### config.mk
export PLATFORM = ihp-sg13g2
export DESIGN_NAME = pc_sequencer
export DESIGN_NICKNAME = d
export VERILOG_FILES = /design/src/rtl/pc_sequencer.sv
export SDC_FILE = /design/constraint.sdc
export NUM_CORES = 1
export LEC_CHECK = 0
export BUFFER_PORTS_ARGS = -buffer_cell sg13g2_buf_2
export CAP_MARGIN = 20
export CORE_MARGIN = 17
export CORE_UTILIZATION = 52
export CTS_CLUSTER_DIAMETER = 80
export DETAILED_ROUTE_END_ITERATION = 12
export PLACE_DENSITY = 0.83
export RECOVER_POWER = 50
export SYNTH_ARGS = -nofsm -noshare
export SYNTH_HDL_FRONTEND = slang
export SYNTH_SLANG_ARGS = --single-unit
### constraint.sdc
create_clock -name i_clk -period 2 [get_ports i_clk]
set_clock_uncertainty 0.1 [all_clocks]
set_input_delay 0.3 -clock i_clk [delete_from_list [all_inputs] [get_ports i_clk]]
set_output_delay 0.3 -clock i_clk [all_outputs]
set_load 0.01 [all_outputs]
### src/rtl/pc_sequencer.sv
// pc_sequencer: program-counter register and instruction-fetch sequencer.
//
// Picks the next PC from the execute-stage PC-source select and drives the
// instruction-memory request handshake. It also holds the mepc trap-return
// register. A redirect that arrives while the fetch cannot advance is kept in
// a one-entry pending buffer until the next accepted fetch. Once a trap target
// is in the buffer, later redirects cannot replace it.
//
// Optional feature macro: PCSEQ_MISALIGN_TRAP_EN
//   defined   : a branch/jalr target with bit 1 set traps to i_mtvec, loads mepc
//               from i_excPC and pulses o_misaligned together with o_flush.
//   undefined : branch/jalr target bits [1:0] are forced to 00 and
//               o_misaligned stays 0.
//
// Ports:
//   i_clk, i_rst_n      clock (rising edge), asynchronous active-low reset
//   i_PCSrc             00 PC+4, 01 branch, 10 exception/mret, 11 jalr
//   i_exception/i_mret  qualify i_PCSrc=10 (exception has priority)
//   i_branchTarget      branch target address
//   i_jalrTarget        raw jalr sum; bit 0 is cleared here
//   i_mtvec, i_excPC    trap vector base, PC of the faulting instruction
//   i_stall             hold the PC
//   i_imemReady         imem accepts the current request
//   o_imemReq, o_pc     fetch request and fetch address
//   o_pcPlus4           o_pc + 4, modulo 2^XLEN
//   o_mepc              trap return address
//   o_flush             one-cycle pulse after a redirect is applied
//   o_misaligned        one-cycle pulse on a misaligned-target trap
module pc_sequencer #(
  parameter int unsigned     XLEN     = 32,
  parameter logic [XLEN-1:0] RESET_PC = '0
) (
  input  logic            i_clk,
  input  logic            i_rst_n,
  input  logic [1:0]      i_PCSrc,
  input  logic            i_exception,
  input  logic            i_mret,
  input  logic [XLEN-1:0] i_branchTarget,
  input  logic [XLEN-1:0] i_jalrTarget,
  input  logic [XLEN-1:0] i_mtvec,
  input  logic [XLEN-1:0] i_excPC,
  input  logic            i_stall,
  input  logic            i_imemReady,
  output logic            o_imemReq,
  output logic [XLEN-1:0] o_pc,
  output logic [XLEN-1:0] o_pcPlus4,
  output logic [XLEN-1:0] o_mepc,
  output logic            o_flush,
  output logic            o_misaligned
);

  typedef enum logic [1:0] {StBoot, StRun, StWait} state_e;

  state_e          state_q, state_d;
  logic [XLEN-1:0] pc_q, pc_d;
  logic [XLEN-1:0] mepc_q, mepc_d;
  logic [XLEN-1:0] buf_tgt_q, buf_tgt_d;
  logic            buf_vld_q, buf_vld_d;
  logic            buf_trap_q, buf_trap_d;
  logic            buf_mis_q, buf_mis_d;
  logic            flush_q, flush_d;
  logic            mis_q, mis_d;

  logic [XLEN-1:0] pc_plus4;
  logic            advance;
  logic            req_redir, req_trap, req_mis;
  logic [XLEN-1:0] req_tgt;

  assign pc_plus4 = pc_q + XLEN'(32'd4);
  // The request is accepted in both RUN and WAIT. That lets WAIT move the PC
  // in the same cycle that ready comes back.
  assign advance  = (state_q != StBoot) && i_imemReady && !i_stall;

  // Decode the redirect requested in this cycle.
  always_comb begin
    req_redir = 1'b0;
    req_trap  = 1'b0;
    req_mis   = 1'b0;
    req_tgt   = pc_plus4;
    unique case (i_PCSrc)
      2'b01: begin
        req_redir = 1'b1;
        req_tgt   = i_branchTarget;
      end
      2'b10: begin
        if (i_exception) begin
          req_redir = 1'b1;
          req_trap  = 1'b1;
          req_tgt   = i_mtvec;
        end else if (i_mret) begin
          req_redir = 1'b1;
          req_tgt   = mepc_q;
        end
      end
      2'b11: begin
        req_redir = 1'b1;
        req_tgt   = {i_jalrTarget[XLEN-1:1], 1'b0};
      end
      default: ;
    endcase
    // Alignment applies only to branch and jalr targets (PCSrc 01 and 11).
    if (i_PCSrc[0]) begin
`ifdef PCSEQ_MISALIGN_TRAP_EN
      if (req_tgt[1]) begin
        req_trap = 1'b1;
        req_mis  = 1'b1;
        req_tgt  = i_mtvec;
      end
`else
      req_tgt[1:0] = 2'b00;
`endif
    end
  end

  // Next-state logic.
  always_comb begin
    state_d    = state_q;
    pc_d       = pc_q;
    mepc_d     = mepc_q;
    buf_tgt_d  = buf_tgt_q;
    buf_vld_d  = buf_vld_q;
    buf_trap_d = buf_trap_q;
    buf_mis_d  = buf_mis_q;
    flush_d    = 1'b0;
    mis_d      = 1'b0;

    unique case (state_q)
      StBoot:  state_d = StRun;
      StRun:   state_d = i_imemReady ? StRun : StWait;
      StWait:  state_d = i_imemReady ? StRun : StWait;
      default: state_d = StBoot;
    endcase

    if (advance) begin
      if (buf_vld_q) begin
        // A pending redirect wins over this cycle's select.
        pc_d       = buf_tgt_q;
        flush_d    = 1'b1;
        mis_d      = buf_mis_q;
        buf_vld_d  = 1'b0;
        buf_trap_d = 1'b0;
        buf_mis_d  = 1'b0;
      end else if (req_redir) begin
        pc_d    = req_tgt;
        flush_d = 1'b1;
        mis_d   = req_mis;
        if (req_trap) mepc_d = i_excPC;
      end else begin
        pc_d = pc_plus4;
      end
    end else if (req_redir && !(buf_vld_q && buf_trap_q)) begin
      // Capture or overwrite. A buffered trap target cannot be replaced.
      buf_vld_d  = 1'b1;
      buf_tgt_d  = req_tgt;
      buf_trap_d = req_trap;
      buf_mis_d  = req_mis;
      if (req_trap) mepc_d = i_excPC;
    end
  end

  always_ff @(posedge i_clk or negedge i_rst_n) begin
    if (!i_rst_n) begin
      state_q    <= StBoot;
      pc_q       <= RESET_PC;
      mepc_q     <= '0;
      buf_tgt_q  <= '0;
      buf_vld_q  <= 1'b0;
      buf_trap_q <= 1'b0;
      buf_mis_q  <= 1'b0;
      flush_q    <= 1'b0;
      mis_q      <= 1'b0;
    end else begin
      state_q    <= state_d;
      pc_q       <= pc_d;
      mepc_q     <= mepc_d;
      buf_tgt_q  <= buf_tgt_d;
      buf_vld_q  <= buf_vld_d;
      buf_trap_q <= buf_trap_d;
      buf_mis_q  <= buf_mis_d;
      flush_q    <= flush_d;
      mis_q      <= mis_d;
    end
  end

  assign o_imemReq    = (state_q != StBoot);
  assign o_pc         = pc_q;
  assign o_pcPlus4    = pc_plus4;
  assign o_mepc       = mepc_q;
  assign o_flush      = flush_q;
  // mis_q can only be set when the misaligned-trap feature is built in.
  assign o_misaligned = mis_q;

endmodule

### ihp-sg13g2_excerpts/config.mk
# Some lines of ihp-sg13g2/config.mk
# A value set with ?= is a default, which the design's own settings replace.
export DONT_USE_CELLS += \
sg13g2_lgcp_1 \
sg13g2_sighold \
sg13g2_slgcp_1 \
sg13g2_dfrbp_2
export MIN_ROUTING_LAYER    ?= Metal2
export MAX_ROUTING_LAYER    ?= Metal5
### ihp-sg13g2_excerpts/tech.lef
# Some lines of ihp-sg13g2/lef/sg13g2_tech.lef
LAYER Metal1
  TYPE ROUTING ;
  DIRECTION HORIZONTAL ;
  PITCH 0.42 ;
  WIDTH 0.16 ;
END Metal1
LAYER Metal2
  TYPE ROUTING ;
  DIRECTION VERTICAL ;
  PITCH 0.48 ;
  WIDTH 0.20 ;
END Metal2
LAYER Metal3
  TYPE ROUTING ;
  DIRECTION HORIZONTAL ;
  PITCH 0.42 ;
  WIDTH 0.20 ;
END Metal3
LAYER Metal4
  TYPE ROUTING ;
  DIRECTION VERTICAL ;
  PITCH 0.48 ;
  WIDTH 0.20 ;
END Metal4
LAYER Metal5
  TYPE ROUTING ;
  DIRECTION HORIZONTAL ;
  PITCH 0.42 ;
  WIDTH 0.20 ;
END Metal5
# Some lines of ihp-sg13g2/lef/sg13g2_stdcell.lef
SITE CoreSite
  CLASS CORE ;
  SIZE 0.48 BY 3.78 ;
END CoreSite
### ihp-sg13g2_excerpts/setRC.tcl
# Some lines of ihp-sg13g2/setRC.tcl
# kohm/um and pF/um, for estimates until the routed wires are extracted.
set_layer_rc -layer Metal2 -resistance 2.53519E-03 -capacitance 1.69121E-04
set_layer_rc -layer Metal3 -resistance 1.54329E-03 -capacitance 1.82832E-04
set_layer_rc -layer Metal4 -resistance 6.31424E-04 -capacitance 1.66454E-04
set_layer_rc -layer Metal5 -resistance 6.84051E-04 -capacitance 8.57431E-05
set_wire_rc -signal -resistance 2.07259E-03 -capacitance 1.73072E-04
set_wire_rc -clock -resistance 2.48603E-03 -capacitance 1.44812E-04
### ihp-sg13g2_excerpts/cells.lib
/* Excerpt of the cell library that the flow read, with its values unchanged. It holds, for a
   selection of cell families, the type with the most total area after synthesis of run 1. Some
   cells of the worst setup path after layout of run 1 are included. Some of that path's arcs have
   their delay table, in full. Everything else is left out. */
/* ihp-sg13g2/lib/sg13g2_stdcell_typ_1p20V_25C.lib */
library (sg13g2_stdcell_typ_1p20V_25C) {
  delay_model : table_lookup;
  capacitive_load_unit (1,pf);
  leakage_power_unit : "1pW";
  time_unit : "1ns";
  voltage_unit : "1V";
  input_threshold_pct_fall : 50;
  input_threshold_pct_rise : 50;
  nom_temperature : 25;
  nom_voltage : 1.2;
  output_threshold_pct_fall : 50;
  output_threshold_pct_rise : 50;
  slew_lower_threshold_pct_fall : 20;
  slew_lower_threshold_pct_rise : 20;
  slew_upper_threshold_pct_fall : 80;
  slew_upper_threshold_pct_rise : 80;
  operating_conditions (sg13g2_stdcell_typ_1p20V_25C) {
    process : 1;
    temperature : 25;
    voltage : 1.2;
  }
  lu_table_template (TIMING_DELAY_7x7ds1) {
    variable_1 : input_net_transition;
    variable_2 : total_output_net_capacitance;
  }
  cell (sg13g2_and4_2) {
    area : 16.3296;
    pin (X) {
      direction : "output";
      function : "(A*B*C*D)";
      timing () {
        related_pin : "C";
        timing_sense : positive_unate;
        timing_type : combinational;
        cell_rise (TIMING_DELAY_7x7ds1) {
          index_1 ("0.0186, 0.0966, 0.174, 0.3294, 0.6408, 1.263, 2.5074");
          index_2 ("0.001, 0.0468, 0.078, 0.1296, 0.216, 0.36, 0.6");
          values ( \
            "0.164102, 0.26281, 0.310518, 0.384186, 0.50492, 0.704782, 1.03735", \
            "0.193103, 0.292539, 0.340481, 0.414482, 0.535171, 0.735165, 1.06751", \
            "0.216531, 0.317117, 0.364783, 0.438867, 0.559717, 0.759816, 1.09211", \
            "0.254728, 0.358528, 0.406767, 0.480894, 0.602009, 0.801888, 1.13449", \
            "0.314731, 0.423901, 0.473836, 0.548206, 0.669364, 0.869569, 1.20195", \
            "0.400302, 0.522698, 0.574139, 0.648452, 0.769316, 0.97, 1.30226", \
            "0.518775, 0.662981, 0.719697, 0.79917, 0.922077, 1.12172, 1.45368" \
          );
        }
      }
    }
    pin (A) {
      direction : "input";
      capacitance : 0.00237367;
    }
    pin (B) {
      direction : "input";
      capacitance : 0.00249258;
    }
    pin (C) {
      direction : "input";
      capacitance : 0.00249039;
    }
    pin (D) {
      direction : "input";
      capacitance : 0.0024971;
    }
  }
  cell (sg13g2_dfrbpq_1) {
    area : 48.9888;
    cell_leakage_power : 510.516;
    pin (Q) {
      direction : "output";
      function : "IQ";
    }
    pin (CLK) {
      direction : "input";
      capacitance : 0.00276968;
    }
    pin (D) {
      direction : "input";
      capacitance : 0.00141962;
    }
    pin (RESET_B) {
      direction : "input";
      capacitance : 0.00508666;
    }
    ff (IQ,IQN) {
      clear : "RESET_B'";
      clocked_on : "CLK";
      next_state : "D";
    }
  }
  cell (sg13g2_dfrbpq_2) {
    area : 50.8032;
    pin (Q) {
      direction : "output";
      function : "IQ";
      timing () {
        related_pin : "CLK";
        timing_sense : non_unate;
        timing_type : rising_edge;
        cell_rise (TIMING_DELAY_7x7ds1) {
          index_1 ("0.0186, 0.0966, 0.174, 0.3294, 0.6408, 1.263, 2.5074");
          index_2 ("0.001, 0.0468, 0.078, 0.1296, 0.216, 0.36, 0.6");
          values ( \
            "0.167479, 0.239245, 0.282804, 0.354412, 0.474129, 0.673521, 1.006", \
            "0.205028, 0.276785, 0.320311, 0.392013, 0.511729, 0.711206, 1.04357", \
            "0.230715, 0.302456, 0.345941, 0.417511, 0.537241, 0.736556, 1.0695", \
            "0.269105, 0.340814, 0.384362, 0.455974, 0.575667, 0.774967, 1.10725", \
            "0.3243, 0.396061, 0.439583, 0.511148, 0.630938, 0.830225, 1.16242", \
            "0.400433, 0.47233, 0.515871, 0.587529, 0.707205, 0.906748, 1.23883", \
            "0.502744, 0.575123, 0.618683, 0.690349, 0.810033, 1.00941, 1.34157" \
          );
        }
      }
    }
    pin (CLK) {
      direction : "input";
      capacitance : 0.00277906;
    }
    pin (D) {
      direction : "input";
      capacitance : 0.00142328;
    }
    pin (RESET_B) {
      direction : "input";
      capacitance : 0.00513072;
    }
    ff (IQ,IQN) {
      clear : "RESET_B'";
      clocked_on : "CLK";
      next_state : "D";
    }
  }
  cell (sg13g2_mux2_1) {
    area : 18.144;
    cell_leakage_power : 246.339;
    pin (X) {
      direction : "output";
      function : "(!S*A0)+(S*A1)";
    }
    pin (A0) {
      direction : "input";
      capacitance : 0.00278055;
    }
    pin (A1) {
      direction : "input";
      capacitance : 0.00288461;
    }
    pin (S) {
      direction : "input";
      capacitance : 0.00505031;
    }
  }
  cell (sg13g2_nand2_1) {
    area : 7.2576;
    cell_leakage_power : 81.2456;
    pin (Y) {
      direction : "output";
      function : "!(A*B)";
    }
    pin (A) {
      direction : "input";
      capacitance : 0.00288593;
    }
    pin (B) {
      direction : "input";
      capacitance : 0.00297812;
    }
  }
  cell (sg13g2_xnor2_1) {
    area : 14.5152;
    pin (Y) {
      direction : "output";
      function : "!(A^B)";
      timing () {
        related_pin : "B";
        timing_sense : non_unate;
        timing_type : combinational;
        cell_rise (TIMING_DELAY_7x7ds1) {
          index_1 ("0.0186, 0.0966, 0.174, 0.3294, 0.6408, 1.263, 2.5074");
          index_2 ("0.001, 0.0234, 0.039, 0.0648, 0.108, 0.18, 0.3");
          values ( \
            "0.04714, 0.18021, 0.270233, 0.418857, 0.667403, 1.08137, 1.77114", \
            "0.0754391, 0.216223, 0.306536, 0.455278, 0.70431, 1.11826, 1.80917", \
            "0.0931871, 0.250497, 0.341779, 0.490536, 0.739384, 1.15429, 1.84316", \
            "0.117208, 0.310498, 0.410206, 0.56315, 0.812356, 1.22616, 1.91621", \
            "0.149833, 0.402467, 0.524303, 0.697577, 0.959387, 1.37655, 2.06584", \
            "0.191337, 0.52849, 0.685582, 0.903255, 1.20989, 1.66133, 2.36013", \
            "0.243792, 0.692733, 0.905899, 1.19166, 1.58563, 2.13011, 2.91259" \
          );
        }
      }
    }
    pin (A) {
      direction : "input";
      capacitance : 0.00562179;
    }
    pin (B) {
      direction : "input";
      capacitance : 0.00508831;
    }
  }
}
== Use of the excerpt's cells after synthesis of run 1 ==
Cells by type
  dfrbpq_1: count 101, area 4947.9 um^2
  mux2_1: count 83, area 1506.0 um^2
  nand2_1: count 64, area 464.5 um^2
  xnor2_1: count 21, area 304.8 um^2
  and4_2: count 1, area 16.3 um^2
  types not in the excerpt (30): count 383, area 3707.6 um^2
  all cells: count 653, area 10947.1 um^2

== Worst setup path after layout of run 1, arc by arc ==
Loads are pin plus wire capacitance. Wire resistance can move a delay away from a plain table lookup.
Launch
  path type: register -> output
  clock arrival at the launching flip-flop: 0.2922 ns
Arc by arc
  dfrbpq_2: arc CLK -> Q, edges rise -> rise, input wire delay 0.0000 ns, slew at the input 0.0293 ns, output load 0.0174 pF, arc delay 0.1982 ns
  and4_2: arc C -> X, edges rise -> rise, input wire delay 0.0004 ns, slew at the input 0.0481 ns, output load 0.0280 pF, arc delay 0.2332 ns
  buf_1: arc A -> X, edges rise -> rise, input wire delay 0.0005 ns, slew at the input 0.0902 ns, output load 0.0066 pF, arc delay 0.0968 ns
  buf_1: arc A -> X, edges rise -> rise, input wire delay 0.0001 ns, slew at the input 0.0381 ns, output load 0.0075 pF, arc delay 0.0770 ns
  buf_1: arc A -> X, edges rise -> rise, input wire delay 0.0001 ns, slew at the input 0.0397 ns, output load 0.0065 pF, arc delay 0.0749 ns
  buf_1: arc A -> X, edges rise -> rise, input wire delay 0.0001 ns, slew at the input 0.0361 ns, output load 0.0058 pF, arc delay 0.0713 ns
  buf_1: arc A -> X, edges rise -> rise, input wire delay 0.0001 ns, slew at the input 0.0334 ns, output load 0.0074 pF, arc delay 0.0748 ns
  nand4_1: arc D -> Y, edges rise -> fall, input wire delay 0.0001 ns, slew at the input 0.0394 ns, output load 0.0071 pF, arc delay 0.1382 ns
  xnor2_1: arc B -> Y, edges fall -> rise, input wire delay 0.0001 ns, slew at the input 0.1214 ns, output load 0.0183 pF, arc delay 0.1939 ns
  buf_2: arc A -> X, edges rise -> rise, input wire delay 0.0002 ns, slew at the input 0.1830 ns, output load 0.0132 pF, arc delay 0.1391 ns
At the end point
  arrival time: 1.5914 ns
  data required time: 1.6000 ns
  path slack: 0.0086 ns

==> results of run 1 <==
what timing repair did:
item,4_1_cts,5_1_grt
gates resized for setup,2,15
cloned,0,0
setup buffers,3,16
setup endpoints to repair,6,12
pin swaps,2,8
cells by family (layout without fill, tap and decap cells):
| group | Yosys count | in the layout | synth area share (%) |
|---|---|---|---|
| compound gates | 153 | 153 | 14.36 |
| xor+xnor | 28 | 28 | 3.713 |
| buf+inv | 76 | 391 | 5.685 |
| flops | 101 | 101 | 45.20 |
| mux | 84 | 84 | 13.94 |
| other cells | 1 | 1 | 0.06630 |
| simple gates | 210 | 210 | 17.04 |
cells in the mapped netlist (10+ instances only):
cell,count
a21oi_1,49
a221oi_1,19
a22oi_1,27
and2_1,10
and3_1,15
buf_1,46
dfrbpq_1,101
inv_1,15
mux2_1,83
nand2_1,64
nand3_1,16
nand4_1,15
nor2_1,46
nor2b_1,11
nor3_1,12
o21ai_1,49
xnor2_1,21
worst min path at each step:
| stage | startpoint | end | slack (ps) |
|---|---|---|---|
| final | i_imemReady | state_q[1] | 40 |
| after global routing | i_imemReady | state_q[1] | 20 |
| after CTS | i_imemReady | state_q[1] | 30 |
| after detailed placement | state_q[0] | state_q[0] | 190 |
| after global placement | state_q[0] | state_q[0] | 180 |
| after floorplan | state_q[0] | state_q[0] | 170 |
critical path, delay by kind of cell, from the launching register on:
| kind | cells | cell delay [ps] |
|---|---|---|
| buffers and inverters | 6 | 530 |
| and+or+nand+nor | 2 | 370 |
| DFF | 1 | 200 |
| xor gates and xnor gates | 1 | 190 |
area by class of cell:
class,count,area (sq um)
multi-input cells,475,5376
clock inverters,11,59.88
inverters,15,81.65
repair buffers,348,2921
clock buffers,17,749.3
fillers,915,6042
tie cells,1,7.258
flip-flops and latches,101,4970
placed cells by master (no fill, tap or decap), drive strengths merged:
master / instances
buf: 365
dfrbpq: 101
mux2: 84
nand2: 64
o21ai: 49
a21oi: 49
nor2: 46
a22oi: 27
inv: 26
xnor2: 21
a221oi: 19
nand3: 16
nand4: 15
and3: 15
nor3: 13
nor2b: 11
and2: 10
a21o: 9
xor2: 7
nand3b: 5
nand2b: 5
and4: 4
nor4: 3
or2: 2
or4: 1
tielo: 1
where the power goes:
part           total [mW]  switching, mW  internal (mW)
clock                1.82          0.609           1.21
combinational        2.62           1.37           1.25
sequential           4.57          0.557           4.01
total                9.01           2.54           6.47
metal layers:
| layer | part of all wire (%) | GRT usage [%] | up-vias |
|---|---|---|---|
| Metal1 | - | - | 3029 |
| Metal2 | 50 | 30.72 | 2870 |
| Metal3 | 44 | 19.57 | 255 |
| Metal4 | 5.6 | 0.4362 | 6 |
| Metal5 | 0.050 | 0 | - |
flip-flops by register name, summed over array words and instances (netlist names):
name	flops
o_mepc	32
state_q	2
buf_tgt_q	32
o_flush	1
o_pc	32
buf_vld_q	1
buf_trap_q	1
==> results by group, run 1 <==
Worst setup path
  – Worst EP required: about 1600 ps
  – CP Max Fanout: 5
  – Slack of the worst reg-to-reg path: approximately 180 ps
  – Reg2Reg Depth: 11
  – Worst EP arrival: 1590 ps
  – Crit path launch: o_pc[2]
  – Crit path largest cell delay: 230 ps
  – Crit start category: register
  – CP endpoint kind: output port
  – Capture point of the worst reg-to-reg path: o_pc[13]
  – CP Capture Point: o_pcPlus4[13]
  – CP most frequent cell: buf_1
  – Cell Chain, Critical Path: and4_2, buf_1, buf_1, buf_1, buf_1, buf_1, nand4_1, xnor2_1, buf_2
  – FF-to-FF Start: o_pc[2]
  – CP max-delay cell: and4_2
  – WS Path Type: reg2out

GRT
  – Initial antenna violation count: 0
  – Total grt overflow: 0
  – Vias in the first global route: 6208
  – Total GRT Usage: 12.37%
  – Largest net degree at the start of global routing: 17
  – First-pass GRT wire length: 44520 um

Power
  – Total power per unit cell area: 636.2 nW/um^2
  – P_leak: a little under 500 nW
  – VDD IR max: 4133 uV
  – Total chip power: 9.011 mW

Routing
  – Initial DRT Pass Iterations: 5
  – DR vias: 6160
  – Initial drt markers: 359
  – Post-DR vias/cell: ~6.4
  – Metal4 routed WL: approximately 1700 um
  – Number of remaining DRC errors: 0
  – Final wirelength: 29960 um
  – Routed Antenna Nets: 0
  – Metal2 Routed Length: 15020 um
  – WL Metal3: between 10000 and 15000 um
  – WL/cell: 30.95 um

Timing
  – Setup violations, final: 0
  – Worst Tran Pin Value: ~260 ps
  – Setup repair after global routing missed its margin: yes
  – Min Tclk post-route: roughly 2000 ps
  – Post-route setup slack: 8.570 ps
  – Final period utilization: 99.57%
  – Max-fanout violation count: 1
  – Final setup TNS: 0 ps
  – Max_slew headroom: approximately nine tenths
  – Max Slew Vio Count: 0
  – F_max: 0.5022 GHz
  – Worst hold slack: ~42 ps
  – Hold Fails Final Rpt: 0

Cells and area
  – Layout Utilization: 70.10%
  – ANT cells: 0
  – Area Growth Syn to Fin: 29.38%
  – Finished Layout Cells: around 970
  – Nets: 1095
  – Share of layout cells above drive strength 1: 25.00%
  – Final Instance Area: between 10000 and 15000 sq um

Clocking
  – Clock root buffer: buf_8
  – CTS clk-pin slew, worst paths: 30 ps
  – Hold-fix buffers, CTS: 0
  – Htree depth: 4
  – CTS max path bufs: 2
  – Later-pin clock latency in the skew report: 300 ps
  – Clock sink count: 101
  – CTS Buf Count: 17
  – CTS tree: built

Logic synthesis
  – Yosys reg bits: 101
  – Mapped Cells: 653
  – Post-synth top area cell: dfrbpq_1
  – Avg Inst Size Synth: about 17 sq um
  – Ys flop type: dfrbpq_1
  – Seq/Total Area, Yosys: a little under half
  – Post-synth cell types: 35
  – Post-synth net total: 789
  – Top cell type's share of synthesized area: 45.20%
  – Synthesized cell area: approximately 11000 sq um
  – Synth warn: 1
  – Top post-synthesis cells by area: dfrbpq_1, mux2_1, nand2_1

Die
  – Die width: between 150 and 200 um
  – Tapcell Cnt: 0
  – # IOs: 235
  – Die Y-Extent: 179.1 um
  – FP Rows: 37
  – Die footprint: 32080 sq um
  – Core Area: 20210 sq um
  – Initial Util: 54.18%

Place
  – Placement Cell Area: 13230 sq um
  – DP Cell Count: 921
  – Input/output buffers: between 200 and 250
  – Routability congestion estimate: 0.6396
  – Final HPWL DP: 24700 um
  – Pre-CTS setup slack: ~140 ps

Job
  – Max-cap violations: 0

Min path
  – Hold depth: 2
  – Hold Crit Class: in2reg

Status
  – Status: finished with violations
  – Violated checks: fanout limit
(Power assumes the default switching activity.)
==> run 2, diff against run 1 <==
Settings changed: CELL_PAD_IN_SITES_DETAIL_PLACEMENT from default to 1, CELL_PAD_IN_SITES_GLOBAL_PLACEMENT from default to 1, CORE_UTILIZATION 52 to 40, PLACE_DENSITY 0.83 to default, PLACE_DENSITY_LB_ADDON from default to 0.1.
==> results by group, run 2 (synthesis gave the netlist of run 1 again) <==
Power
  – Combinational share of power: 29.7%
  – Total power per unit cell area: 637.8 nW/um^2
  – VDD IR max: around 7300 uV
  – P_leak: about 770 nW
  – Switching share of total power: 28.72%
  – Clock network power share: between 20% and 30%
  – Internal power: 6.503 mW
  – Register share of total power: 50.0%
  – Sw Pwr: roughly 2.6 mW

Worst setup path
  – FF-to-FF Start: o_pc[21]
  – Family with the most delay on the worst path: simple AND/OR/NAND/NOR gates
  – WS Path Type: reg2out
  – Crit path launch: o_pc[5]
  – Crit path largest cell delay: 210 ps
  – Crit start category: register
  – CP endpoint kind: output port
  – Reg2Reg Depth: 8
  – CP most frequent cell: buf_1
  – CP Max Fanout: 5
  – CP max-delay cell: and4_2
  – WP depth: 7
  – Cell Chain, Critical Path: and4_2, nand4_1, buf_1, buf_1, nor3_1, xor2_1, buf_2
  – WP buf/inv: 3
  – Worst EP required: 1600 ps
  – Worst EP arrival: 1580 ps

Clocking
  – Clock root buffer: buf_8
  – Hold-fix buffers, CTS: 0
  – CTS max path bufs: 2
  – CTS Buf Count: 17
  – CTS clk-pin slew, worst paths: 30 ps
  – Later-pin clock latency in the skew report: approximately 310 ps
  – Htree depth: 4
  – CTS tree: built
  – Clock sink count: 101

Timing
  – Setup repair after global routing missed its margin: yes
  – Min Tclk post-route: 1983 ps
  – Worst Tran Pin Value: 402.5 ps
  – Max_slew headroom: 83.95%
  – Hold Fails Final Rpt: 0
  – Final setup TNS: 0 ps
  – Max Slew Vio Count: 0
  – Max-fanout violation count: 1
  – Setup violations, final: 0
  – Final period utilization: 99.17%
  – F_max: approximately 0.50 GHz

GRT
  – Initial antenna violation count: 0
  – Total grt overflow: 0
  – First-pass GRT wire length: 48820 um
  – Total GRT Usage: 11.02%
  – Vias in the first global route: around 6400
  – Largest net degree at the start of global routing: 17

Die
  – # IOs: approximately 240
  – Initial Util: 40.79%
  – Die width: 199.4 um
  – Tapcell Cnt: 0
  – FP Rows: 43
  – Core Area: 26840 sq um
  – Die Y-Extent: 199.4 um
  – Die footprint: 39780 sq um

Cells and area
  – Layout Utilization: between 50% and 60%
  – Final Instance Area: 14300 sq um
  – ANT cells: 0
  – Most common cell after layout, fill and taps aside: buf_2
  – Area Growth Syn to Fin: 30.66%
  – Most frequent cells in the layout: buf_2, buf_1, dfrbpq_1
  – Finished Layout Cells: 980
  – Fill count: roughly 1900
  – Share of layout cells above drive strength 1: 25.10%
  – Nets: 1107

Min path
  – Hold_sp: i_imemReady
  – Hold depth: 2
  – Hold Crit Class: in2reg

Routing
  – Routed Antenna Nets: 0
  – Final wirelength: 33990 um
  – Initial DRT Pass Iterations: 4
  – Initial drt markers: 333
  – DR vias: 6075
  – Number of remaining DRC errors: 0
  – WL/cell: 34.68 um
  – Post-DR vias/cell: 6.199

Job
  – Max-cap violations: 0

Place
  – Input/output buffers: 229
  – Placement Cell Area: approximately 13000 sq um
  – DP Cell Count: approximately 900
  – Final HPWL DP: 27860 um
  – Routability congestion estimate: 0.6151

Status
  – Violated checks: fanout limit
  – Status: finished with violations
## run 2: metal layers
| metal | up-vias | track usage (%) | routed length [um] |
|---|---|---|---|
| Metal5 | - | 0 | 0 |
| Metal4 | 0 | 0.5495 | 838 |
| Metal3 | 117 | 18.46 | 15620 |
| Metal2 | 2901 | 25.89 | 17530 |
| Metal1 | 3057 | - | - |
## run 2: worst register-to-register path, stage delays in order (launching register included)
cell,delay [ps]
dfrbpq_1,280
nand4_1,200
buf_2,140
buf_1,70
nor4_1,210
a21oi_1,130
nand3b_1,140
a221oi_1,240
a21oi_1,110
## run 2: area by class of cell
| class | instances | area, sq um | area share (%) |
|---|---|---|---|
| clock buffer | 17 | 749.3 | 5.238 |
| clock inverter | 11 | 59.88 | 0.4186 |
| inverter | 15 | 81.65 | 0.5708 |
| multi-input combinational | 475 | 5385 | 37.65 |
| sequential | 101 | 4970 | 34.74 |
| tie | 1 | 7.258 | 0.05074 |
| timing repair buffer | 360 | 3052 | 21.33 |
## run 2: per-stage QoR
stage | hold WS [ps] | power [mW] | worst slack, ps
final | 35.86 | 9.124 | 16.69
after floorplan | 169.6 | 5.896 | 299.0
after detailed placement | 195.4 | 7.249 | 152.2
after global placement | 181.2 | 7.151 | 184.9
after global routing | 14.71 | 9.569 | -103.2
after CTS | 19.15 | 9.136 | -7.789
## run 2: path summary, 6_finish.rpt
path / end / slack, ps
min: state_q[1] / 40
max in group asynchronous: buf_tgt_q[16] / 990
min in group asynchronous: o_mepc[13] / 260
max reg2reg: buf_tgt_q[26] / 260
max: o_pcPlus4[24] / 20
min reg2reg: state_q[0] / 200
## run 2: what timing repair did
| action | in CTS | in global routing |
|---|---|---|
| endpoints found under the setup margin | 15 | 11 |
| resized for setup | 10 | 11 |
| pin swaps | 4 | 11 |
| setup buffers | 5 | 30 |
## run 2: power groups by stage
stage | combinational [mW] | clock [mW] | sequential [mW]
detailed placement | 2.62 | 0 | 4.62
global route | 2.97 | 1.95 | 4.65
finish | 2.71 | 1.86 | 4.56
CTS | 2.65 | 1.87 | 4.61
global placement | 2.58 | 0 | 4.57
floorplan | 1.41 | 0 | 4.49
